File: src/rtl/i2c_master_seq.sv
// i2c_master_seq: I2C transaction sequencer upstream of the AUCLK address unit.
// Optional build macro I2C_ACK_CHECK_EN enables slave ACK checking and nack.
module i2c_master_seq #(
    parameter int NB_W      = 4,
    parameter int STOP_HOLD = 1
) (
    input  logic            clk,
    input  logic            rst,
    input  logic            start,
    output logic            ready,
    input  logic [6:0]      addr,
    input  logic            rw,
    input  logic [NB_W-1:0] nbytes,
    input  logic [7:0]      wdata,
    output logic            wnext,
    input  logic            iSDA,
    input  logic            auSDA,
    output logic            go,
    output logic            abit,
    output logic [6:0]      addrIn,
    output logic            oSDA,
    output logic            sclEn,
    output logic [7:0]      rdata,
    output logic            rvalid,
    output logic            done,
    output logic            nack
);

    localparam int HW = $clog2(STOP_HOLD + 1) + 1;

    typedef enum logic [2:0] {
        S_IDLE,
        S_START,
        S_ADDR,
        S_RW,
        S_AACK,
        S_DATA,
        S_DACK,
        S_STOP
    } state_t;

    state_t          state_q, state_d;
    logic [6:0]      addr_q, addr_d;
    logic            rw_q, rw_d;
    logic [NB_W-1:0] cnt_q, cnt_d;
    logic [2:0]      bit_q, bit_d;
    logic [7:0]      sh_q, sh_d;
    logic [HW-1:0]   hold_q, hold_d;
    logic            nack_q, nack_d;
    logic [7:0]      rdata_q, rdata_d;
    logic            rvalid_q, rvalid_d;
    logic            ack_bad;
    logic            last;

`ifdef I2C_ACK_CHECK_EN
    assign ack_bad = iSDA;
`else
    assign ack_bad = 1'b0;
`endif

    assign last = (cnt_q == NB_W'(1));

    always_ff @(posedge clk or negedge rst) begin
        if (!rst) begin
            state_q  <= S_IDLE;
            addr_q   <= '0;
            rw_q     <= 1'b0;
            cnt_q    <= '0;
            bit_q    <= '0;
            sh_q     <= '0;
            hold_q   <= '0;
            nack_q   <= 1'b0;
            rdata_q  <= '0;
            rvalid_q <= 1'b0;
        end else begin
            state_q  <= state_d;
            addr_q   <= addr_d;
            rw_q     <= rw_d;
            cnt_q    <= cnt_d;
            bit_q    <= bit_d;
            sh_q     <= sh_d;
            hold_q   <= hold_d;
            nack_q   <= nack_d;
            rdata_q  <= rdata_d;
            rvalid_q <= rvalid_d;
        end
    end

    always_comb begin
        state_d  = state_q;
        addr_d   = addr_q;
        rw_d     = rw_q;
        cnt_d    = cnt_q;
        bit_d    = bit_q;
        sh_d     = sh_q;
        hold_d   = hold_q;
        nack_d   = nack_q;
        rdata_d  = rdata_q;
        rvalid_d = 1'b0;
        oSDA     = 1'b1;
        go       = 1'b0;
        abit     = 1'b0;
        sclEn    = 1'b0;
        wnext    = 1'b0;
        done     = 1'b0;
        unique case (state_q)
            S_IDLE: begin
                if (start) begin
                    go      = 1'b1;
                    addr_d  = addr;
                    rw_d    = rw;
                    cnt_d   = nbytes;
                    sh_d    = wdata;
                    nack_d  = 1'b0;
                    state_d = S_START;
                end
            end
            S_START: begin
                oSDA    = 1'b0;
                bit_d   = 3'd6;
                state_d = S_ADDR;
            end
            S_ADDR: begin
                abit  = 1'b1;
                sclEn = 1'b1;
                oSDA  = auSDA;
                bit_d = bit_q - 3'd1;
                if (bit_q == 3'd0) state_d = S_RW;
            end
            S_RW: begin
                sclEn   = 1'b1;
                oSDA    = rw_q;
                state_d = S_AACK;
            end
            S_AACK: begin
                sclEn  = 1'b1;
                hold_d = '0;
                bit_d  = 3'd7;
                if (ack_bad) begin
                    nack_d  = 1'b1;
                    state_d = S_STOP;
                end else if (cnt_q == '0) begin
                    state_d = S_STOP;
                end else begin
                    state_d = S_DATA;
                end
            end
            S_DATA: begin
                sclEn = 1'b1;
                if (rw_q) begin
                    sh_d = {sh_q[6:0], iSDA};
                end else begin
                    oSDA = sh_q[7];
                    sh_d = {sh_q[6:0], 1'b0};
                end
                bit_d = bit_q - 3'd1;
                if (bit_q == 3'd0) state_d = S_DACK;
            end
            S_DACK: begin
                sclEn  = 1'b1;
                cnt_d  = cnt_q - 1'b1;
                hold_d = '0;
                bit_d  = 3'd7;
                if (rw_q) begin
                    // Master ACKs every read byte except the last one
                    rdata_d  = sh_q;
                    rvalid_d = 1'b1;
                    oSDA     = last;
                    state_d  = last ? S_STOP : S_DATA;
                end else if (ack_bad) begin
                    nack_d  = 1'b1;
                    state_d = S_STOP;
                end else if (!last) begin
                    wnext   = 1'b1;
                    sh_d    = wdata;
                    state_d = S_DATA;
                end else begin
                    state_d = S_STOP;
                end
            end
            S_STOP: begin
                if (hold_q == HW'(STOP_HOLD)) begin
                    done    = 1'b1;
                    state_d = S_IDLE;
                end else begin
                    oSDA   = 1'b0;
                    hold_d = hold_q + 1'b1;
                end
            end
            default: state_d = S_IDLE;
        endcase
    end

    // addrIn is bypassed during the go cycle so AUCLK loads the new address
    assign addrIn = go ? addr : addr_q;
    assign ready  = (state_q == S_IDLE);
    assign rdata  = rdata_q;
    assign rvalid = rvalid_q;
    assign nack   = nack_q;

endmodule
File: config.mk
export PLATFORM = asap7
export DESIGN_NAME = i2c_master_seq
export DESIGN_NICKNAME = d
export VERILOG_FILES = /design/src/rtl/i2c_master_seq.sv
export SDC_FILE = /design/constraint.sdc
export NUM_CORES = 1
export LEC_CHECK = 0
export BUFFER_PORTS_ARGS = -buffer_cell BUFx2_ASAP7_75t_R
export CORE_ASPECT_RATIO = 1.1
export CORE_MARGIN = 1
export CORE_UTILIZATION = 45
export CORNER = TC
export DETAILED_ROUTE_END_ITERATION = 8
export PLACE_DENSITY = 0.71
export SKIP_CTS_REPAIR_TIMING = 1
export SYNTH_ARGS = -nofsm -noshare
export SYNTH_HDL_FRONTEND = slang
export SYNTH_SLANG_ARGS = --single-unit
export TNS_END_PERCENT = 1
File: constraint.sdc
# times in ps, capacitances in fF
create_clock -name clk -period 240 [get_ports clk]
set_input_delay 12 -clock clk [delete_from_list [all_inputs] [get_ports clk]]
set_output_delay 12 -clock clk [all_outputs]
set_load 5 [all_outputs]
Word level (Yosys, flattened, before mapping)

Index checks and enable logic that the tools add are counted.

Flip-flop bits (word level): 37
Input bits: 25
Word-level logic and storage cells: 76

$add $sub $neg: 3
Equal/unequal tests: 16
Multiplexer cells: 32
Reductions and logical operators: 16

Operators by type and width:

| cell                                                             | count |
|---|---|
| 8-bit 2-to-1 mux                                                 | 3 |
| 3-bit one-hot mux with 8 select lines                            | 1 |
| 8-bit one-hot mux with 3 select lines                            | 1 |
| 1-bit 2-to-1 mux                                                 | 14 |
| 2-bit != test (second input constant)                            | 7 |
| 3-bit == test (second input constant)                            | 4 |
| 3-bit 2-to-1 mux                                                 | 4 |
| 3-bit one-hot mux with 3 select lines                            | 1 |
| 4-bit one-hot mux with 2 select lines                            | 1 |
| 2-bit AND reduction                                              | 4 |
| 4-bit AND reduction                                              | 2 |
| 7-bit 2-to-1 mux                                                 | 1 |
| 3-bit by 2-bit == test with 1-bit output (second input constant) | 2 |
| 3-bit zero test                                                  | 2 |
| 2-bit 2-to-1 mux                                                 | 3 |
| 1-bit one-hot mux with 6 select lines                            | 1 |
| 3-bit nonzero test                                               | 2 |
| 5-bit OR reduction                                               | 1 |
| 4-bit by 1-bit == test with 1-bit output (second input constant) | 1 |
| 4-bit zero test                                                  | 1 |
| 4-bit 2-to-1 mux                                                 | 1 |
| 2-bit one-hot mux with 2 select lines                            | 1 |
| 2-bit nonzero test                                               | 2 |
| 2-bit OR reduction                                               | 2 |
| other kinds (5)                                                  | 5 |

Depth between registers and ports, before layout

Gate-level depths: netlist (run 1).

Depth after elaboration: 4
Gate-level depth with buffers: 8
Gate-level depth less buffers: 6

Least setup slack after synthesis (run 1)

OpenSTA, ideal clock, no wires.

Kind: flip-flop to flip-flop
From: register state_q[1]
To: register addr_q[3]
Library setup time: 26.7 ps
Arrival time: 242.0 ps
Path slack: -28.7 ps
Stages on the path, launching flop included: 9
Path buffers: 3
Clock period less this slack: 268.7 ps
Path through: DFFASRHQNx1 -> BUFx6f -> AND3x4 -> NAND2x2 -> INVx4 -> BUFx12f -> BUFx4f -> NOR2x1 -> AO21x1

Longest elaborated chain between the ends: 2

Ends and longest elaborated chain:

| element                              | line | source |
|---|---|---|
| start, declared                      | 42   | `state_t state_q, state_d;` |
| start signal, assigned               | 76   | `state_q <= state_d;` |
| 3-bit zero test                      | -    |  |
| via ready                            | 10   | `output logic ready,` |
| 2-bit AND reduction (no source line) | -    |  |
| end signal, assigned                 | 77   | `addr_q <= addr_d;` |
| end, declared                        | 43   | `logic [6:0] addr_q, addr_d;` |

The timed path passes the listed nets, and every way through them passes these cells.
A chain may end at the register's enable or synchronous reset.

Worst setup path after layout (run 1)

From: register state_q[0]
To: output port oSDA

Longest elaborated chain between the ends: 2
Elaborated cells on any way between the ends: 7

Ends and longest elaborated chain:

| element                                     | line | source |
|---|---|---|
| 3-bit == test, or another cell as far along | 106  | `unique case (state_q)` |
| 1-bit one-hot mux with 6 select lines (*)   | 106  |  |
| end, declared                               | 21   | `output logic oSDA,` |

Every way passes the cells marked *; elsewhere a longest branch is shown, timed or not.

==> results of run 1 <==
==> path summary, 6_finish.rpt <==
| kind | startpoint | endpoint |
|---|---|---|
| max | state_q[0]$_DFFE_PN0P_ | oSDA |
| min | start | state_q[0]$_DFFE_PN0P_ |
| max reg2reg | state_q[2]$_DFFE_PN0P_ | cnt_q[3]$_DFFE_PN0P_ |
| min reg2reg | hold_q[0]$_DFFE_PN0P_ | hold_q[0]$_DFFE_PN0P_ |
| max in group asynchronous | rst | bit_q[0]$_DFFE_PN0P_ |
| min in group asynchronous | rst | state_q[2]$_DFFE_PN0P_ |
==> cells in the final DEF (no fill, tap or decap), drive strengths merged <==
master,instances
INV,32
AOI221,1
BUF,112
AND2,9
OA211,10
OA22,2
AO22,1
DFFASRHQN,37
OR2,2
OA21,17
AND4,3
AOI22,1
TIEHI,37
TIELO,1
AOI21,5
OR3,1
AND3,12
XOR2,1
AO21,32
NOR2,13
OAI21,3
AOI211,1
AO222,2
AO31,3
NAND2,17
AO32,1
==> state kept, by name, indices dropped and copies added, names as in the netlist <==
signal   cells
rdata        8
addr_q       7
hold_q       2
rw_q         1
bit_q        3
state_q      3
rvalid       1
sh_q         8
cnt_q        4
==> cells by family after synthesis <==
| group | share of synthesized area |
|---|---|
| compound gates | 0.285 |
| xor+xnor | 0.00515 |
| buf+inv | 0.0890 |
| flops | 0.451 |
| other cells | 0.00281 |
| simple gates | 0.167 |
==> critical path, stage by stage, from the launching register on <==
cell	delay [ps]
DFFASRHQNx1	68
BUFx3	30
INVx1	17
OA211x2	40
AO21x1	24
AO21x1	22
BUFx3	24
==> area by class of cell <==
class	instances	area, sq um
clock inverters	2	0.204
inverters	30	1.36
clock buffers	6	0.569
tie cells	38	1.66
flip-flops and latches	37	14.0
multi-input cells	137	14.6
fillers	381	24.9
well taps	64	1.87
repair buffers	106	8.91
==> per-stage QoR <==
stage / cell area, sq um / cells / utilization / TNS, ps
final: 43.2 / 420 / 0.634 / -585
after global routing: 43.2 / 420 / 0.634 / -804
after CTS: 39.6 / 385 / 0.582 / -639
after detailed placement: 38.8 / 377 / 0.570 / -1.20
after global placement: 38.8 / 377 / 0.570 / -0.647
after floorplan: 32.9 / 256 / - / -164
==> layer usage <==
metal | vias up | GRT usage | wire [microns]
M7 | - | 0 | 0
M4 | 28 | 0.0276 | 47
M3 | 115 | 0.138 | 306
M2 | 1307 | 0.144 | 222
M5 | 0 | 0.0297 | 30
M6 | 0 | 0 | 0
M1 | 971 | - | -
==> power groups by stage <==
stage | sequential (mW) | clock, mW | combinational, mW
3_3_place_gp | 0.355 | 0 | 0.779
6_report | 0.351 | 0.112 | 0.849
3_5_place_dp | 0.357 | 0 | 0.783
2_1_floorplan | 0.360 | 0 | 0.622
4_1_cts | 0.350 | 0.113 | 0.785
5_1_grt | 0.356 | 0.118 | 0.885
==> impl_metrics.csv, run 1 <==
group,metric,value,unit
die,start_util,0.457,
global_route,grt_max_degree,38,
power,combPwrFrac,0.647,
synthesis,synthTopCellsByCount,"DFFASRHQNx1, INVx1, AO21x1",
critical_path,ff2ff_setup_slack,-7,ps
cells_and_area,nets,380,
timing,worstMarginPinSlew,159,ps
die,fp.dieArea,106,sq um
clock_network,clock_path_buffers,2,
synthesis,synthArstFlopShare,1.00,
power,pwr-share-seq,0.268,
synthesis,ys_types,34,
critical_path,path_class,"flop to output port",
critical_path,crit_arrival,282,ps
power,powerDensity,30400,nW/um^2
timing,fin_ws,-54.0,ps
clock_network,path_clk_slew,38,ps
timing,fin_worst_skew,6.71,ps
timing,final-setup-viol-count,24,
cells_and_area,syn2layout_area_growth,38.7,%
timing,period_needed,294,ps
die,rows,32,
clock_network,root_buffer,"BUFx2",
clock_network,cts_tree,"done",
global_route,grt_use_total,0.0691,
job,drv_cap,0,
timing,finalCritPeriodShare,1.22,
global_route,overflow,0,
outcome,status,"finished, violations left",
timing,final-max-slew-violation-count,0,
critical_path,critPathRequiredTime,228,ps
synthesis,avgSynthCellArea,0.141,sq um
place,port_buffers,47,
synthesis,ys.flop_type,"DFFASRHQNx1",
clock_network,clk_latency,56,ps
global_route,grt_pass1_vias,2235,
global_route,grt_first_pass_wirelength,945,microns
timing,fmax,3400,MHz
die,io_pins,49,
clock_network,clock-sinks,37,
cells_and_area,antenna_cells,0,
place,dp_slack,-1.20,ps
timing,maxSlewHeadroom,0.504,
die,die_w,9.93,microns
route,drc_errors,0,
synthesis,yosys.area.top_type,"DFFASRHQNx1",
synthesis,ys_warn_count,1,
timing,rsz0062_at_grt,"true",
route,viasPerCell,5.76,
synthesis,syn_area,31.1,sq um
critical_path,crit_path_end_kind,"output port",
power,switchingPower,0.545,mW
timing,finalHoldViolations,0,
power,ir_worst_vdd,0.00575,V
clock_network,cts_htree_levels,2,
die,core_area,68.1,sq um
synthesis,synthTopCellsByArea,"DFFASRHQNx1, AO21x1, OA21x2",
place,gp_congestion,0.521,
cells_and_area,drive_above_1_share,0.508,
synthesis,netlist_instances,220,
synthesis,synth.most_common_cell,"DFFASRHQNx1",
power,swShare,0.416,
power,pwr-share-clk,0.085,
synthesis,yosys.area.top_type_share,0.451,
critical_path,worst_setup_path_start_kind,"flop",
place,dpl.hpwl,438,microns
die,fp.dieH,10.7,microns
power,intPower,0.766,mW
route,routed_wl,607,microns
route,dr.first_iter.drc_count,82,
route,drtPass1Iterations,2,
synthesis,seq_area_frac_synth,0.451,
power,power,1.31,mW
critical_path,r2r_cells,7,
synthesis,synth_seq_cells,37,
timing,hold_ws,1.17,ps
clock_network,cts-buffers-inserted,5,
route,vias,2421,
min_path,min_path_type,"input pin to flop",
route,wire_per_inst,1.45,microns
critical_path,cp_max_fo,7,
power,p_leak,32.3,nW
min_path,hold_depth,4,
outcome,violations,"setup timing",
route,antenna_left,0,
No activity file was read; power rests on OpenSTA's default activity.
==> run 2: changes to the inputs <==
--- a/config.mk
+++ b/config.mk
@@ -12,6 +12,7 @@
 export CORNER = TC
 export DETAILED_ROUTE_END_ITERATION = 8
 export PLACE_DENSITY = 0.71
+export SETUP_SLACK_MARGIN = 20.0
 export SKIP_CTS_REPAIR_TIMING = 1
 export SYNTH_ARGS = -nofsm -noshare
 export SYNTH_HDL_FRONTEND = slang
==> run 2 against run 1 <==
Compared with the run above:
- the run still ends with setup timing unresolved
- final cell count did not move
- first-iteration DRC count shrank 29%
- via count shrank 0.58%
- power up 0.14%
- clock power about the same
- combinational power about the same
- wire length down 0.33%
- non-clock buffer count unchanged
- design area increased by 0.13%
- global-route usage did not move
- critical endpoint unchanged
==> impl_metrics.csv, run 2 (synthesized netlist as in run 1, its figures left out) <==
group,metric,value,unit
place,port_buffers,47,
place,gp_congestion,0.521,
min_path,min_path_type,"input pin to flop",
power,pwr-share-seq,0.267,
route,drc_errors,0,
die,fp.dieH,10.7,microns
cells_and_area,final_common_cell,"BUFx2",
timing,period_needed,293,ps
global_route,overflow,0,
timing,maxSlewHeadroom,0.505,
die,fp.dieArea,106,sq um
clock_network,path_clk_slew,37,ps
clock_network,clock_path_buffers,2,
cells_and_area,antenna_cells,0,
global_route,grt_first_pass_wirelength,945,microns
global_route,grt_use_total,0.0691,
route,routed_wl,605,microns
route,wl_m3,306,microns
critical_path,crit_arrival,281,ps
power,p_leak,32.5,nW
clock_network,clk_latency,56,ps
timing,fin_setup_tns,-560,ps
route,antenna_left,0,
job,drv_cap,0,
route,dr.first_iter.drc_count,58,
cells_and_area,final_util,0.635,
power,intPower,0.768,mW
clock_network,cts-buffers-inserted,5,
power,ir_worst_vdd,0.00575,V
power,pwr-share-clk,0.085,
cells_and_area,fin_cells,420,
outcome,violations,"setup timing",
route,wl_m4,47,microns
route,viasPerCell,5.73,
critical_path,path_class,"flop to output port",
timing,fmax,3420,MHz
critical_path,critPathRequiredTime,228,ps
global_route,grt_pass1_vias,2235,
outcome,status,"finished, violations left",
route,vias,2407,
cells_and_area,layout_common_cells,"BUFx2, DFFASRHQNx1, TIEHIx1",
power,powerDensity,30400,nW/um^2
clock_network,cts_htree_levels,2,
die,start_util,0.457,
timing,final-setup-viol-count,23,
timing,rsz0062_at_grt,"true",
route,wl_m2,220,microns
die,rows,32,
timing,finalCritPeriodShare,1.22,
clock_network,cts_tree,"done",
critical_path,crit_path_end_kind,"output port",
cells_and_area,nets,380,
power,switchingPower,0.545,mW
route,wire_per_inst,1.44,microns
power,swShare,0.415,
critical_path,worst_setup_path_start_kind,"flop",
place,dpl.hpwl,438,microns
timing,fin_ws,-52.7,ps
place,dp_cells,377,
global_route,grt_max_degree,38,
timing,fin_worst_skew,6.77,ps
route,drtPass1Iterations,2,
die,die_w,9.93,microns
clock_network,root_buffer,"BUFx2",
critical_path,cp_max_fo,8,
timing,finalHoldViolations,0,
cells_and_area,drive_above_1_share,0.508,
die,core_area,68.1,sq um
timing,final-max-slew-violation-count,0,
power,combPwrFrac,0.647,
die,io_pins,49,
clock_network,clock-sinks,37,
cells_and_area,syn2layout_area_growth,38.9,%
timing,worstMarginPinSlew,158,ps
run 2: power groups by stage:
stage | Clock, mW | Sequential [mW] | Combinational (mW)
after CTS | 0.113 | 0.350 | 0.785
after floorplan | 0 | 0.360 | 0.622
final | 0.112 | 0.351 | 0.851
after detailed placement | 0 | 0.357 | 0.783
after global placement | 0 | 0.355 | 0.779
after global routing | 0.118 | 0.356 | 0.887
run 2: metrics by stage:
step / power, mW / worst slack, ps / instance area [sq um] / hold slack, ps
floorplan: 0.982 / -12.8 / 32.9 / -9.16
detailed placement: 1.14 / -1.20 / 38.8 / 39.2
global placement: 1.13 / -0.647 / 38.8 / 38.9
CTS: 1.25 / -61.5 / 39.6 / -27.7
global route: 1.36 / -62.7 / 43.2 / 1.04
finish: 1.31 / -52.7 / 43.2 / 1.95
run 2: layout make-up:
class / instances / area, sq um
fill: 381 / 24.9
sequential: 37 / 14.0
multi-input combinational: 137 / 14.6
clock inverter: 2 / 0.204
inverter: 30 / 1.36
tie: 38 / 1.66
tap: 64 / 1.87
clock buffer: 6 / 0.569
timing repair buffer: 106 / 8.97
run 2: metal layers:
metal / GRT usage / part of all wire / vias up
M1: - / - / 971
M2: 0.144 / 0.36 / 1299
M3: 0.138 / 0.51 / 109
M4: 0.0276 / 0.078 / 28
M5: 0.0297 / 0.050 / 0
M6: 0 / 0 / 0
M7: 0 / 0 / -
run 2: path summary, 6_finish.rpt:
kind                                         from                endpoint  cells after the start  slack (ps)
max in group asynchronous                     rst    bit_q[0]$_DFFE_PN0P_                      4         151
hold reg to reg             hold_q[0]$_DFFE_PN0P_   hold_q[0]$_DFFE_PN0P_                      1          56
setup reg to reg           state_q[2]$_DFFE_PN0P_    cnt_q[3]$_DFFE_PN0P_                      7          -7
setup / recovery           state_q[1]$_DFFE_PN0P_                    oSDA                      6         -53
hold / removal                              start  state_q[0]$_DFFE_PN0P_                      4           2
min in group asynchronous                     rst    rdata[1]$_DFFE_PN0P_                      3          11
run 2: worst max-delay path: stages (launching register included):
cell	delay, ps
DFFASRHQNx1	73
BUFx6f	29
BUFx6f	19
OA211x2	34
AO21x1	24
AO21x1	22
BUFx3	24
==> run 3: changes to the inputs <==
--- a/config.mk
+++ b/config.mk
@@ -6,12 +6,14 @@
 export NUM_CORES = 1
 export LEC_CHECK = 0
 export BUFFER_PORTS_ARGS = -buffer_cell BUFx2_ASAP7_75t_R
+export CELL_PAD_IN_SITES_DETAIL_PLACEMENT = 1
+export CELL_PAD_IN_SITES_GLOBAL_PLACEMENT = 2
 export CORE_ASPECT_RATIO = 1.1
 export CORE_MARGIN = 1
-export CORE_UTILIZATION = 45
+export CORE_UTILIZATION = 33
 export CORNER = TC
 export DETAILED_ROUTE_END_ITERATION = 8
-export PLACE_DENSITY = 0.71
+export PLACE_DENSITY = 0.78
 export SETUP_SLACK_MARGIN = 20.0
 export SKIP_CTS_REPAIR_TIMING = 1
 export SYNTH_ARGS = -nofsm -noshare
==> run 3 against run 2 <==
Compared with the run above:
- the run ends with hold timing, setup timing unresolved
- sequential power about the same
- sequential share of layout area shrank 0.53 points
- maximum frequency fell by 0.43%
- combinational power grew 3.2%
- hold slack worse by 3.1 ps
- clock power rose by 13%
- utilization shrank 16 points
- power increased by 3.1%
- critical path depth stayed put
==> impl_metrics.csv, run 3 (synthesized netlist as in run 1, its figures left out) <==
group,metric,value,unit
outcome,status,"finished, violations left",
outcome,violations,"hold timing, setup timing",
cells_and_area,final_common_cell,"BUFx2",
clock_network,cts_htree_levels,2,
critical_path,crit_arrival,282,ps
timing,worstMarginPinSlew,167,ps
die,io_pins,49,
timing,period_needed,294,ps
place,port_buffers,47,
global_route,busiest_layer,"M2",
power,p_leak,33.1,nW
die,fp.dieArea,137,sq um
timing,finalHoldViolations,8,
timing,finalCritPeriodShare,1.22,
power,powerDensity,30800,nW/um^2
cells_and_area,syn2layout_area_growth,41.2,%
job,drv_cap,0,
die,die_w,11.3,microns
timing,fmax,3400,MHz
route,wire_per_inst,1.57,microns
critical_path,crit_start,"state_q[1]$_DFFE_PN0P_",
clock_network,cts-buffers-inserted,5,
clock_network,cts_tree,"done",
critical_path,path_buf_inv,2,
route,antenna_left,0,
min_path,min_path_type,"input pin to async pin",
power,ir_worst_vdd,0.00578,V
cells_and_area,layout_common_cells,"BUFx2, DFFASRHQNx1, TIEHIx1",
timing,maxSlewHeadroom,0.479,
die,rows,37,
clock_network,clock_path_buffers,2,
global_route,use_m2,0.129,
place,gp_congestion,0.502,
critical_path,ff2ff_setup_slack,-28,ps
critical_path,worst_setup_path_start_kind,"flop",
power,power,1.35,mW
route,drc_errors,0,
critical_path,cp_slowest_cell,"DFFASRHQNx1",
cells_and_area,fin_cells,434,
critical_path,critPathRequiredTime,228,ps
cells_and_area,fin_area,44.0,sq um
global_route,grtUsagem3,0.122,
place,dp_cells,389,
route,drtPass1Iterations,2,
critical_path,r2r_cells,8,
critical_path,path_class,"flop to output port",
route,viasPerCell,5.57,
cells_and_area,antenna_cells,0,
critical_path,crit_path_end_kind,"output port",
critical_path,r2r-end,"cnt_q[2]$_DFFE_PN0P_",
clock_network,clock-sinks,37,
clock_network,path_clk_slew,33,ps
critical_path,crit_family,"flip-flops",
timing,fin_worst_skew,4.79,ps
route,dr.first_iter.drc_count,54,
critical_path,cp_max_fo,15,
critical_path,r2r-start,"state_q[2]$_DFFE_PN0P_",
place,dp_slack,-15.5,ps
global_route,grt_pass1_vias,2293,
route,vias,2418,
cells_and_area,drive_above_1_share,0.503,
timing,final-max-slew-violation-count,0,
timing,final-setup-viol-count,35,
global_route,grt_first_pass_wirelength,1.04,mm
die,core_area,92.2,sq um
timing,rsz0062_at_grt,"true",
critical_path,crit_cells,6,
route,routed_wl,683,microns
critical_path,cp_slowest_stage_delay,70,ps
critical_path,path_common_cell,"AO21x1",
place,dpl.hpwl,502,microns
global_route,overflow,0,
critical_path,crit_path_end,"oSDA",
place,placed_cell_area,39.4,sq um
timing,fin_ws,-54.0,ps
cells_and_area,nets,384,
critical_path,cp_cell_sequence,"BUFx5 > AO21x1 > AND2x2 > OR3x1 > AO21x1 > BUFx3",
cells_and_area,fill_cells,649,
clock_network,root_buffer,"BUFx2",
die,fp.dieH,12.2,microns
global_route,grt_use_total,0.0601,
global_route,grt_max_degree,38,
die,start_util,0.337,
global_route,grtUsagem4,0.0211,
clock_network,clk_latency,53,ps
timing,hold_ws,-1.12,ps
## run 3: area by class of cell
class                           instances  area, sq um  area share
Sequential cell                        37         14.0       0.319
Clock buffer                            8        0.919      0.0209
Tie cell                               38         1.66      0.0378
Tap cell                               74         2.16      0.0491
Inverter                               30         1.37      0.0312
Timing Repair Buffer                  110         9.48       0.216
Multi-Input combinational cell        137         14.3       0.326
## run 3: worst min path at each step
stage	start	to	slack (ps)
6_report	rst	bit_q[1]$_DFFE_PN0P_	-1
2_1_floorplan	rst	addr_q[0]$_DFFE_PN0P_	-9
5_1_grt	rst	bit_q[1]$_DFFE_PN0P_	2
4_1_cts	addr[6]	addr_q[6]$_DFFE_PN0P_	-27
3_5_place_dp	addr[6]	addr_q[6]$_DFFE_PN0P_	39
3_3_place_gp	addr[2]	addr_q[2]$_DFFE_PN0P_	39
## run 3: power by group
part	leakage (nW)	switching (mW)	internal [mW]
clock	1.13	0.0598	0.0664
combinational	25.5	0.434	0.444
sequential	6.48	0.0470	0.304
## run 3: stage by stage
step                       util  hold slack (ps)  TNS (ps)
after global placement    0.427             38.9     -25.9
after global routing      0.477             1.51     -1062
after detailed placement  0.427             39.4     -92.9
after floorplan               -            -9.16      -164
final                     0.477            -1.12      -734
after CTS                 0.437            -27.0      -869
## run 3: routing by layer
layer | vias up | wire length, microns | part of all wire
M6 | 0 | 0 | 0
M5 | 0 | 27 | 0.040
M2 | 1335 | 265 | 0.39
M1 | 979 | - | -
M3 | 78 | 345 | 0.51
M7 | - | 0 | 0
M4 | 26 | 45 | 0.066
